==> src/rtl/serial_bit_feeder.sv <==
`default_nettype none
// ============================================================================
// Module   : serial_bit_feeder
// Brief    : Serialises handshaked parallel words onto a one-bit stream,
//            MSB/LSB first, with optional idle gap between words.
// Revision : 1.0 - initial release
// ============================================================================
module serial_bit_feeder #(
    parameter int   W          = 8,
    parameter bit   LSB_FIRST  = 1'b0,
    parameter int   GAP_CYCLES = 0,
    parameter logic IDLE_LEVEL = 1'b0
) (
    input  logic         clk,
    input  logic         reset,
    input  logic [W-1:0] data_in,
    input  logic         load_valid,
    output logic         load_ready,
    output logic         sout,
    output logic         bit_valid,
    output logic         word_done,
    output logic         busy
);

    localparam int              c_CW       = $clog2(W);
    localparam logic [c_CW-1:0] c_LAST     = c_CW'(W - 1);
    localparam logic [c_CW-1:0] c_PENULT   = c_CW'(W - 2);
    localparam logic [7:0]      c_GAP_LOAD = (GAP_CYCLES > 0) ? 8'(GAP_CYCLES - 1) : 8'd0;
    localparam bit              c_NO_GAP   = (GAP_CYCLES == 0);

    typedef enum logic [1:0] {
        S_IDLE  = 2'd0,
        S_SHIFT = 2'd1,
        S_GAP   = 2'd2
    } state_t;

    state_t          r_state;
    logic [c_CW-1:0] r_bit_cnt;
    logic [7:0]      r_gap_cnt;
    logic [W-1:0]    r_shreg;
    logic            r_sout;
    logic            r_bit_valid;
    logic            r_word_done;
    logic            r_busy;

    logic            w_last;
    logic            w_xfer;
    logic            w_first_bit;
    logic            w_next_bit;
    logic [W-1:0]    w_load_rest;
    logic [W-1:0]    w_shift_rest;

    assign w_last     = (r_state == S_SHIFT) && (r_bit_cnt == c_LAST);
    assign load_ready = reset && ((r_state == S_IDLE) || (w_last && c_NO_GAP));
    assign w_xfer     = load_valid && load_ready;

    // The shift register holds only the bits not yet driven on sout.
    assign w_first_bit  = LSB_FIRST ? data_in[0]   : data_in[W-1];
    assign w_load_rest  = LSB_FIRST ? (data_in >> 1) : (data_in << 1);
    assign w_next_bit   = LSB_FIRST ? r_shreg[0]   : r_shreg[W-1];
    assign w_shift_rest = LSB_FIRST ? (r_shreg >> 1) : (r_shreg << 1);

    always_ff @(posedge clk) begin
        if (!reset) begin
            r_state     <= S_IDLE;
            r_bit_cnt   <= '0;
            r_gap_cnt   <= '0;
            r_shreg     <= '0;
            r_sout      <= IDLE_LEVEL;
            r_bit_valid <= 1'b0;
            r_word_done <= 1'b0;
            r_busy      <= 1'b0;
        end else if (w_xfer) begin
            r_state     <= S_SHIFT;
            r_bit_cnt   <= '0;
            r_shreg     <= w_load_rest;
            r_sout      <= w_first_bit;
            r_bit_valid <= 1'b1;
            r_word_done <= 1'b0;
            r_busy      <= 1'b1;
        end else begin
            case (r_state)
                S_SHIFT: begin
                    if (!w_last) begin
                        r_bit_cnt   <= r_bit_cnt + 1'b1;
                        r_shreg     <= w_shift_rest;
                        r_sout      <= w_next_bit;
                        r_word_done <= (r_bit_cnt == c_PENULT);
                    end else if (!c_NO_GAP) begin
                        r_state     <= S_GAP;
                        r_gap_cnt   <= c_GAP_LOAD;
                        r_bit_cnt   <= '0;
                        r_sout      <= IDLE_LEVEL;
                        r_bit_valid <= 1'b0;
                        r_word_done <= 1'b0;
                    end else begin
                        r_state     <= S_IDLE;
                        r_bit_cnt   <= '0;
                        r_sout      <= IDLE_LEVEL;
                        r_bit_valid <= 1'b0;
                        r_word_done <= 1'b0;
                        r_busy      <= 1'b0;
                    end
                end
                S_GAP: begin
                    if (r_gap_cnt == 8'd0) begin
                        r_state <= S_IDLE;
                        r_busy  <= 1'b0;
                    end else begin
                        r_gap_cnt <= r_gap_cnt - 1'b1;
                    end
                end
                S_IDLE: begin
                    r_sout      <= IDLE_LEVEL;
                    r_bit_valid <= 1'b0;
                    r_word_done <= 1'b0;
                    r_busy      <= 1'b0;
                end
                default: begin
                    r_state     <= S_IDLE;
                    r_bit_cnt   <= '0;
                    r_gap_cnt   <= '0;
                    r_sout      <= IDLE_LEVEL;
                    r_bit_valid <= 1'b0;
                    r_word_done <= 1'b0;
                    r_busy      <= 1'b0;
                end
            endcase
        end
    end

    assign sout      = r_sout;
    assign bit_valid = r_bit_valid;
    assign word_done = r_word_done;
    assign busy      = r_busy;

endmodule
`default_nettype wire

==> config.mk <==
export PLATFORM = ihp-sg13g2
export DESIGN_NAME = serial_bit_feeder
export DESIGN_NICKNAME = d
export VERILOG_FILES = /design/src/rtl/serial_bit_feeder.sv
export SDC_FILE = /design/constraint.sdc
export NUM_CORES = 1
export LEC_CHECK = 0
export ABC_CLOCK_PERIOD_IN_PS = 2300
export BUFFER_PORTS_ARGS = -buffer_cell sg13g2_buf_2
export CAP_MARGIN = 20
export CORE_AREA = 22 22 85 88
export DETAILED_ROUTE_END_ITERATION = 8
export DIE_AREA = 0 0 107 110
export PLACE_DENSITY = 0.54
export REMOVE_ABC_BUFFERS = 1
export SYNTH_ARGS = -nofsm -noshare
export SYNTH_HDL_FRONTEND = slang
export SYNTH_SLANG_ARGS = --single-unit
==> constraint.sdc <==
create_clock -name clk -period 2.3 [get_ports clk]
set_clock_uncertainty 0.15 [all_clocks]
set_input_delay 0.46 -clock clk [delete_from_list [all_inputs] [get_ports clk]]
set_output_delay 0.46 -clock clk [all_outputs]
set_load 0.02 [all_outputs]
==> results of run 1 <==
## per-stage QoR
stage	instance area (um2)	cells	total power, mW	utilization [%]	hold WS (ps)
3_5_place_dp	1540	105	0.396	38.2	140
3_3_place_gp	1540	105	0.396	38.2	135
5_1_grt	1570	108	0.479	38.8	188
2_1_floorplan	1360	83	0.376	-	118
4_1_cts	1570	108	0.465	38.8	161
6_report	1570	108	0.460	38.8	155
## critical path, cell delays in order, from the launching register on
cell and delay [ps]:
dfrbpq_1 250, nand3_1 160, and2_1 150, nor2_1 70, buf_2 110
## where the power goes
part / switching, mW / total, mW / internal, mW
Sequential: 0.00455 / 0.345 / 0.340
Combinational: 0.0239 / 0.0444 / 0.0205
Clock: 0.0448 / 0.0712 / 0.0263
## flip-flops by register name, indices dropped and copies added, names as in the netlist
| signal | flops |
|---|---|
| busy | 1 |
| r_bit_cnt | 3 |
| r_shreg | 7 |
| r_state | 1 |
| sout | 1 |
| word_done | 1 |
## placed cells by master (no fill, tap or decap), types with 3 or more instances in the layout
cell	netlist	final
o21ai_1	8	8
nand4_1	8	8
mux2_1	7	7
buf_2	5	18
nor2_1	4	4
nand3_1	3	3
dfrbpq_1	14	14
a21oi_1	4	4
tiehi	1	14
buf_1	1	7
nand2_1	9	9
## synth_stat cells
| cell | count | area (um2) |
|---|---|---|
| a21oi_1 | 4 | 36.3 |
| a22oi_1 | 1 | 10.8 |
| and2_1 | 2 | 18.1 |
| buf_1 | 1 | 7.26 |
| buf_2 | 5 | 45.4 |
| buf_4 | 2 | 29.0 |
| dfrbpq_1 | 14 | 686 |
| inv_1 | 2 | 10.9 |
| mux2_1 | 7 | 127 |
| nand2_1 | 9 | 65.3 |
| nand2b_1 | 2 | 18.1 |
| nand3_1 | 3 | 27.2 |
| nand3b_1 | 2 | 25.4 |
| nand4_1 | 8 | 87.1 |
| nor2_1 | 4 | 29.0 |
| nor2b_1 | 1 | 9.07 |
| nor3_2 | 1 | 16.3 |
| o21ai_1 | 8 | 72.6 |
| tiehi | 1 | 7.26 |
| xor2_1 | 1 | 14.5 |
## cell type report
class,count,area (um2),share of cell area (%)
tie,14,102,6.47
timing repair buffer,22,187,11.9
multi-input combinational,53,557,35.5
clock buffer,3,27.2,1.73
sequential,14,686,43.7
inverter,2,10.9,0.694
## how the worst max path moves through the flow
stage,from,end,slack [ps],cells after the start
3_5_place_dp,reset,load_ready,850,4
4_1_cts,r_bit_cnt[0]$_SDFFE_PP0P_,load_ready,770,4
3_3_place_gp,reset,load_ready,840,4
2_1_floorplan,r_bit_cnt[1]$_SDFFE_PP0P_,load_ready,840,3
5_1_grt,r_bit_cnt[0]$_SDFFE_PP0P_,load_ready,670,4
6_report,r_bit_cnt[1]$_SDFFE_PP0P_,load_ready,780,4
## cells by family (layout without fill, tap and decap cells)
group / after synthesis / count (layout) / share of synthesized area (%)
simple gates: 32 / 32 / 22.0
other cells: 1 / 14 / 0.541
xor+xnor: 1 / 1 / 1.08
mux: 7 / 7 / 9.46
buf+inv: 10 / 27 / 6.89
compound gates: 13 / 13 / 8.92
flops: 14 / 14 / 51.1
## routing by layer
metal	global-route usage (%)	vias to the layer above
Metal3	4.17	12
Metal1	-	327
Metal2	7.31	239
Metal4	0	2
Metal5	0	-
==> summary.txt, run 1 <==
Hold Path Sink - r_shreg[7]$_SDFFE_PN0P_
PostCTS Resize Cnt - 0
Hold buffer count at cts - 0
Top layer in use - Metal5
R2R depth - 4
DRC violations left - 0
Gr ovfl total - 0
Worst-Margin Slew - 192 ps
Largest net degree at the start of global routing - 9
TritonRoute pass-1 iters - 5
CP max FO - 5
Mapped Area - 1340 um2
Status - completed
Vias in the first global route - 619
CTS buffer count - 3
Hold Vio Cnt, Final - 0
Max-Cap Viols - 0
Critical Path RT - 1690 ps
Global-route wire length before repair - 3.56 mm
Pleak - 158 nW
Area Growth Syn to Fin - 16.9%
Avg WL per Cell - 19.9 um
CORE AREA - 4040 um2
Sequential-to-total area share from yosys stat - 51.1%
Hold Crit Depth - 2
Number of routed nets with antenna violations - 0
Io pins - 16
Setup TNS Final - 0 ps
Metal2 wire length - 1.19 mm
Total GRT Usage - 2.79%
# Taps - 0
# diodes - 0
Yosys warns - 1
Fillers - 264
Metal3 Wirelength - 914 um
Max Freq - 660 MHz
Max Slew Vio Count - 0
Later-pin clock latency in the skew report - 170 ps
Nets - 121
Clk pin slew, worst setup/hold paths - 70 ps
Synth cell types - 20
Worst setup path category - reg2out
RSZ-0062 raised after global routing - false
Final Critical Period - 1520 ps
CTS tree - built
Die Span Y - 110 um
Port bufs - 15
Relative slew margins - 92.3%
R2r setup slk - 1190 ps
R2r startpoint - r_bit_cnt[1]$_SDFFE_PP0P_
CTS sink count - 14
Worst setup EP type - output pin
Cell Pwr Density - 293 nW/um2
Root buffer cell - buf_2
Startpoint types - flop
Setup Fix Bufs, Post-CTS - 0
Die area - 11800 um2
RR Endpoint - r_shreg[4]$_SDFFE_PN0P_
Cells after Synth - 78
Via count - 580
Register bit total from synthesis - 14
CTS Buffer Depth - 2
Post-DP HPWL - 1.68 mm
Avg Cell Area, Syn - 17.2 um2
Initial antenna violation count - 0
VDD IR-drop max - 1.43 mV
Starting Density - 33.2%
HP Start - r_shreg[6]$_SDFFE_PN0P_
Final WS setup - 784 ps
Initial DRC count - 17
Metal4 routed WL - 28 um
Crit path DAT - 910 ps
Via density - 5.37
Setup WS pre-CTS - 848 ps
Max-fanout violation count - 0
Final worst-path cycle share - 65.9%
Std cell rows - 17
Die width - 107 um
GP Congestion - 0.455
Final setup viols - 0
H-tree depth - 1
Total Wirelength - 2.15 mm
Share of cells above drive strength 1 - 17.6%
HP Class - reg2reg
Note: power is estimated with default switching activity, not from simulation.
==> run 2, diff against run 1 <==
Settings changed: ABC_CLOCK_PERIOD_IN_PS 2300 to 1400.
Clock period 2.3 ns to 1.4 ns, I/O delays scaled along.
==> summary.txt, run 2 (synthesis results as in run 1) <==
Crit-path max cell delay - 240 ps (about the same)
Most common cell after layout, fill and taps aside - buf_2
R2r setup slk - 340 ps (-850 ps)
Max Freq - 773 MHz
Metal4 routed WL - 4 um (-86%)
Later-pin clock latency in the skew report - 170 ps (about the same)
RR Endpoint - r_shreg[5]$_SDFFE_PN0P_
Critical Path RT - 970 ps (-720 ps)
CORE AREA - 4040 um2 (unchanged)
HP Start - data_in[7]
Post-DP HPWL - 1.87 mm (+11%)
Hold Crit Depth - 3 (+1)
R2R depth - 5 (+1)
CTS Buffer Depth - 2 (unchanged)
Worst setup path category - reg2out
Max reg flops - 7 (unchanged)
H-tree depth - 1 (unchanged)
VDD IR-drop max - 2.73 mV (+91%)
Hold Path Sink - sout$_SDFF_PN0_
Fillers - 267 (+1.1%)
Nets - 122 (+0.83%)
Total power - 0.760 mW (+65%)
Max Slew Vio Count - 0 (unchanged)
Initial DRC count - 31 (+14)
Final setup viols - 0 (unchanged)
Initial antenna violation count - 0 (unchanged)
Die Span Y - 110 um (unchanged)
# Taps - 0 (unchanged)
Avg WL per Cell - 20.8 um (+4.9%)
Max-fanout violation count - 0 (unchanged)
CP max FO - 5 (unchanged)
Crit path DAT - 860 ps (-50 ps)
Starting Density - 33.2% (unchanged)
Area Growth Syn to Fin - 17.7%
Metal3 Wirelength - 928 um (+1.5%)
Status - completed
Share of cells above drive strength 1 - 19.3% (+1.7 points)
Io pins - 16 (unchanged)
Most flop-heavy register - r_shreg
Critical path cell sequence - nand3_1 -> and2_1 -> nor2_1 -> buf_2
Hold Vio Cnt, Final - 0 (unchanged)
Final Critical Period - 1290 ps
CTS buffer count - 3 (unchanged)
Top layer in use - Metal4
Clk pin slew, worst setup/hold paths - 80 ps (about the same)
Worst-Margin Slew - 148 ps (-44.0 ps)
Dominant delay contributor by cell family on the critical path - simple AND/OR/NAND/NOR gates
Setup TNS Final - 0 ps (unchanged)
Max-Cap Viols - 0 (unchanged)
Std cell rows - 17 (unchanged)
Largest registers - r_shreg (7), r_bit_cnt (3)
Die width - 107 um (unchanged)
CTS sink count - 14 (unchanged)
Final worst-path cycle share - 92.5%
Cell Pwr Density - 481 nW/um2 (+64%)
Pleak - 157 nW (-0.34%)
Number of routed nets with antenna violations - 0 (unchanged)
Crit path from - r_bit_cnt[2]$_SDFFE_PP0P_
# diodes - 0 (unchanged)
Via density - 5.22 (-2.8%)
Startpoint types - flop
Metal2 wire length - 1.34 mm (+12%)
Port bufs - 15 (unchanged)
R2r startpoint - r_bit_cnt[2]$_SDFFE_PP0P_
Die area - 11800 um2 (unchanged)
Root buffer cell - buf_2
RSZ-0062 raised after global routing - false
Total GRT Usage - 2.88% (+0.090 points)
Worst setup EP type - output pin
Via count - 569 (-1.9%)
Total Wirelength - 2.27 mm (+5.9%)
Highest-count cells in the layout ignoring fill and taps - buf_2, tiehi, dfrbpq_1, nand2_1
Relative slew margins - 94.1% (+1.8 points)
Vias in the first global route - 585 (-5.5%)
Slowest CP cell - dfrbpq_1
TritonRoute pass-1 iters - 2 (-3)
GP Congestion - 0.455 (-0.20%)
DRC violations left - 0 (unchanged)
HP Class - in2reg
CTS tree - built
Largest net degree at the start of global routing - 9 (unchanged)
Buffers and inverters on the worst path - 1 (unchanged)
Global-route wire length before repair - 3.59 mm (+1.0%)
Setup Fix Bufs, Post-CTS - 0 (unchanged)
Gr ovfl total - 0 (unchanged)
-- run 2: worst max-delay path by stage --
stage                 end  slack, ps  cells past startpoint
2_1_floorplan  load_ready        120                      3
3_3_place_gp   load_ready        260                      4
3_5_place_dp   load_ready        250                      4
4_1_cts        load_ready         60                      4
5_1_grt        load_ready          2                      4
6_report       load_ready        110                      4
-- run 2: worst reg2reg max path, stage by stage (launching register included) --
cell	delay, ps
dfrbpq_1	230
nand3_1	70
buf_1	120
buf_1	140
nand4_1	160
o21ai_1	70
-- run 2: power breakdown --
| part | switching [mW] | internal [mW] | total (mW) |
|---|---|---|---|
| Combinational | 0.0384 | 0.0339 | 0.0722 |
| Sequential | 0.00908 | 0.559 | 0.568 |
| Clock | 0.0765 | 0.0432 | 0.120 |
| Total | 0.124 | 0.636 | 0.760 |
-- run 2: routing by layer --
metal	vias up	global-route usage [%]
Metal4	0	0
Metal1	330	-
Metal3	2	4.11
Metal2	237	7.80
Metal5	-	0
-- run 2: per-stage QoR --
stage | utilization [%] | hold slack, ps | setup slack, ps | instances | area (um2)
6_report | 39.1 | 132 | 106 | 109 | 1580
5_1_grt | 39.1 | 123 | 2.20 | 109 | 1580
4_1_cts | 39.1 | 126 | 62.4 | 109 | 1580
3_5_place_dp | 38.4 | 139 | 248 | 106 | 1550
3_3_place_gp | 38.4 | 142 | 263 | 106 | 1550
2_1_floorplan | - | 118 | 119 | 83 | 1360
-- run 2: cell type report --
cell class                 count  area, um2  area share [%]
sequential                    14        688            43.5
timing repair buffer          23        196            12.4
multi-input combinational     53        557            35.2
inverter                       2       10.9           0.689
tie                           14        102            6.43
clock buffer                   3       27.2            1.72
-- run 2: timing repair --
item,4_1_cts,5_1_grt
hold buffers,0,0
endpoints found under the setup margin,0,1
resized for setup,0,1
==> run 3, diff against run 2 <==
Settings changed: PLACE_DENSITY 0.54 to 0.64.
==> summary.txt, run 3 (synthesis results as in run 1) <==
Placed insts - 105 (-0.94%)
Combinational fraction of design power - 9.7% (+0.2 points)
NetSw - 0.124 mW (about the same)
Sequential power share - 74.6% (about the same)
Max-fanout violation count - 0 (unchanged)
Final worst-path cycle share - 90.9% (-1.5 points)
Final WS setup - 127 ps (+21.7 ps)
Total GRT Usage - 2.88% (unchanged)
TritonRoute pass-1 iters - 4 (+2)
Post-DP Area - 1540 um2 (-0.58%)
Vias in the first global route - 636 (+8.7%)
Fillers - 260 (-2.6%)
Highest-count cells in the layout ignoring fill and taps - buf_2, tiehi, dfrbpq_1, nand2_1
Post-DP HPWL - 1.78 mm (-4.8%)
Largest net degree at the start of global routing - 9 (unchanged)
Sw frac - 16.3% (about the same)
Die width - 107 um (unchanged)
Worst setup EP type - output pin
# Taps - 0 (unchanged)
RSZ-0062 raised after global routing - false
Max reg flops - 7 (unchanged)
Most common cell after layout, fill and taps aside - buf_2
Pleak - 159 nW (+1.2%)
Final setup viols - 0 (unchanged)
Initial DRC count - 24 (-23%)
Max Slew Vio Count - 0 (unchanged)
Worst setup path category - reg2out
Final Critical Period - 1270 ps (-21.7 ps)
Hold Crit Depth - 3 (unchanged)
Gr ovfl total - 0 (unchanged)
Die Span Y - 110 um (unchanged)
Share of cells above drive strength 1 - 20.4% (+1.1 points)
Hold buffer count at cts - 0 (unchanged)
Cell Count, Final, Fillers Out - 108 (-0.92%)
HP Class - in2reg
Total power - 0.761 mW (about the same)
Later-pin clock latency in the skew report - 180 ps (about the same)
Std cell rows - 17 (unchanged)
CTS tree - built
Setup WS pre-CTS - 283 ps (+34.5 ps)
Relative slew margins - 93.2% (-0.86 points)
# diodes - 0 (unchanged)
Clock share of power - 15.7% (about the same)
Startpoint types - flop
Int Pwr - 0.636 mW (about the same)
VDD IR-drop max - 1.87 mV (-32%)
Most flop-heavy register - r_shreg
Initial antenna violation count - 0 (unchanged)
CP max FO - 5 (unchanged)
Hold Worst Slack - 134 ps (+2.41 ps)
Status - completed
Design area - 1570 um2 (-0.34%)
Clk pin slew, worst setup/hold paths - 70 ps (about the same)
Avg WL per Cell - 20.3 um (-2.5%)
Crit path DAT - 840 ps (-20 ps)
CTS sink count - 14 (unchanged)
Max-Cap Viols - 0 (unchanged)
Io pins - 16 (unchanged)
Root buffer cell - buf_2
Area Growth Syn to Fin - 17.3%
GP Congestion - 0.458 (+0.66%)
CORE AREA - 4040 um2 (unchanged)
Total Wirelength - 2.19 mm (-3.4%)
Nets - 121 (-0.82%)
Cell Pwr Density - 483 nW/um2 (+0.42%)
Largest registers - r_shreg (7), r_bit_cnt (3)
CTS buffer count - 3 (unchanged)
Global-route wire length before repair - 3.64 mm (+1.2%)
Starting Density - 33.2% (unchanged)
H-tree depth - 1 (unchanged)
R2R depth - 4 (-1)
Via density - 5.47 (+4.8%)
Number of routed nets with antenna violations - 0 (unchanged)
Port bufs - 15 (unchanged)
Critical Path RT - 970 ps (about the same)
DRC violations left - 0 (unchanged)
Max Freq - 786 MHz (+1.7%)
Setup TNS Final - 0 ps (unchanged)
CTS Buffer Depth - 2 (unchanged)
Via count - 591 (+3.9%)
Die area - 11800 um2 (unchanged)
Hold Vio Cnt, Final - 0 (unchanged)
Worst-Margin Slew - 170 ps (+21.5 ps)
Core Util, Final - 39.0% (-0.13 points)
==> run 3: cell type report <==
class / instances / area [um2] / share of cell area [%]
Clock buffer: 3 / 27.2 / 1.73
Inverter: 2 / 10.9 / 0.691
Multi-Input combinational cell: 53 / 557 / 35.4
Sequential cell: 14 / 691 / 43.9
Tie cell: 14 / 102 / 6.45
Timing Repair Buffer: 22 / 187 / 11.9
==> run 3: final timing paths <==
check | startpoint | to | slack, ps
max | r_bit_cnt[1]$_SDFFE_PP0P_ | load_ready | 130
min | data_in[7] | sout$_SDFF_PN0_ | 130
min reg2reg | r_shreg[7]$_SDFFE_PN0P_ | sout$_SDFF_PN0_ | 160
max reg2reg | r_bit_cnt[1]$_SDFFE_PP0P_ | busy$_SDFFE_PN0P_ | 360
==> run 3: power groups by stage <==
| stage | clock network [mW] | registers, mW | logic [mW] |
|---|---|---|---|
| CTS | 0.126 | 0.566 | 0.0738 |
| global placement | 0 | 0.578 | 0.0723 |
| detailed placement | 0 | 0.578 | 0.0735 |
| finish | 0.120 | 0.568 | 0.0734 |
| floorplan | 0 | 0.581 | 0.0363 |
| global route | 0.141 | 0.567 | 0.0821 |
==> run 3: repair_timing <==
action                     in CTS  in global routing
setup buffers                   0                  0
gates resized for setup         0                  3
setup endpoints to repair       0                  1
==> run 3: metal layers <==
metal | routed length, um | track usage [%] | vias to the layer above
Metal2 | 1120 | 7.43 | 248
Metal4 | 88 | 0 | 0
Metal5 | 0 | 0 | -
Metal3 | 989 | 4.39 | 14
Metal1 | - | - | 329
==> run 3: critical path, cell delays in order (launching register included) <==
cell	delay (ps)
dfrbpq_2	230
nand3_1	130
and2_1	130
nor2_1	70
buf_2	110
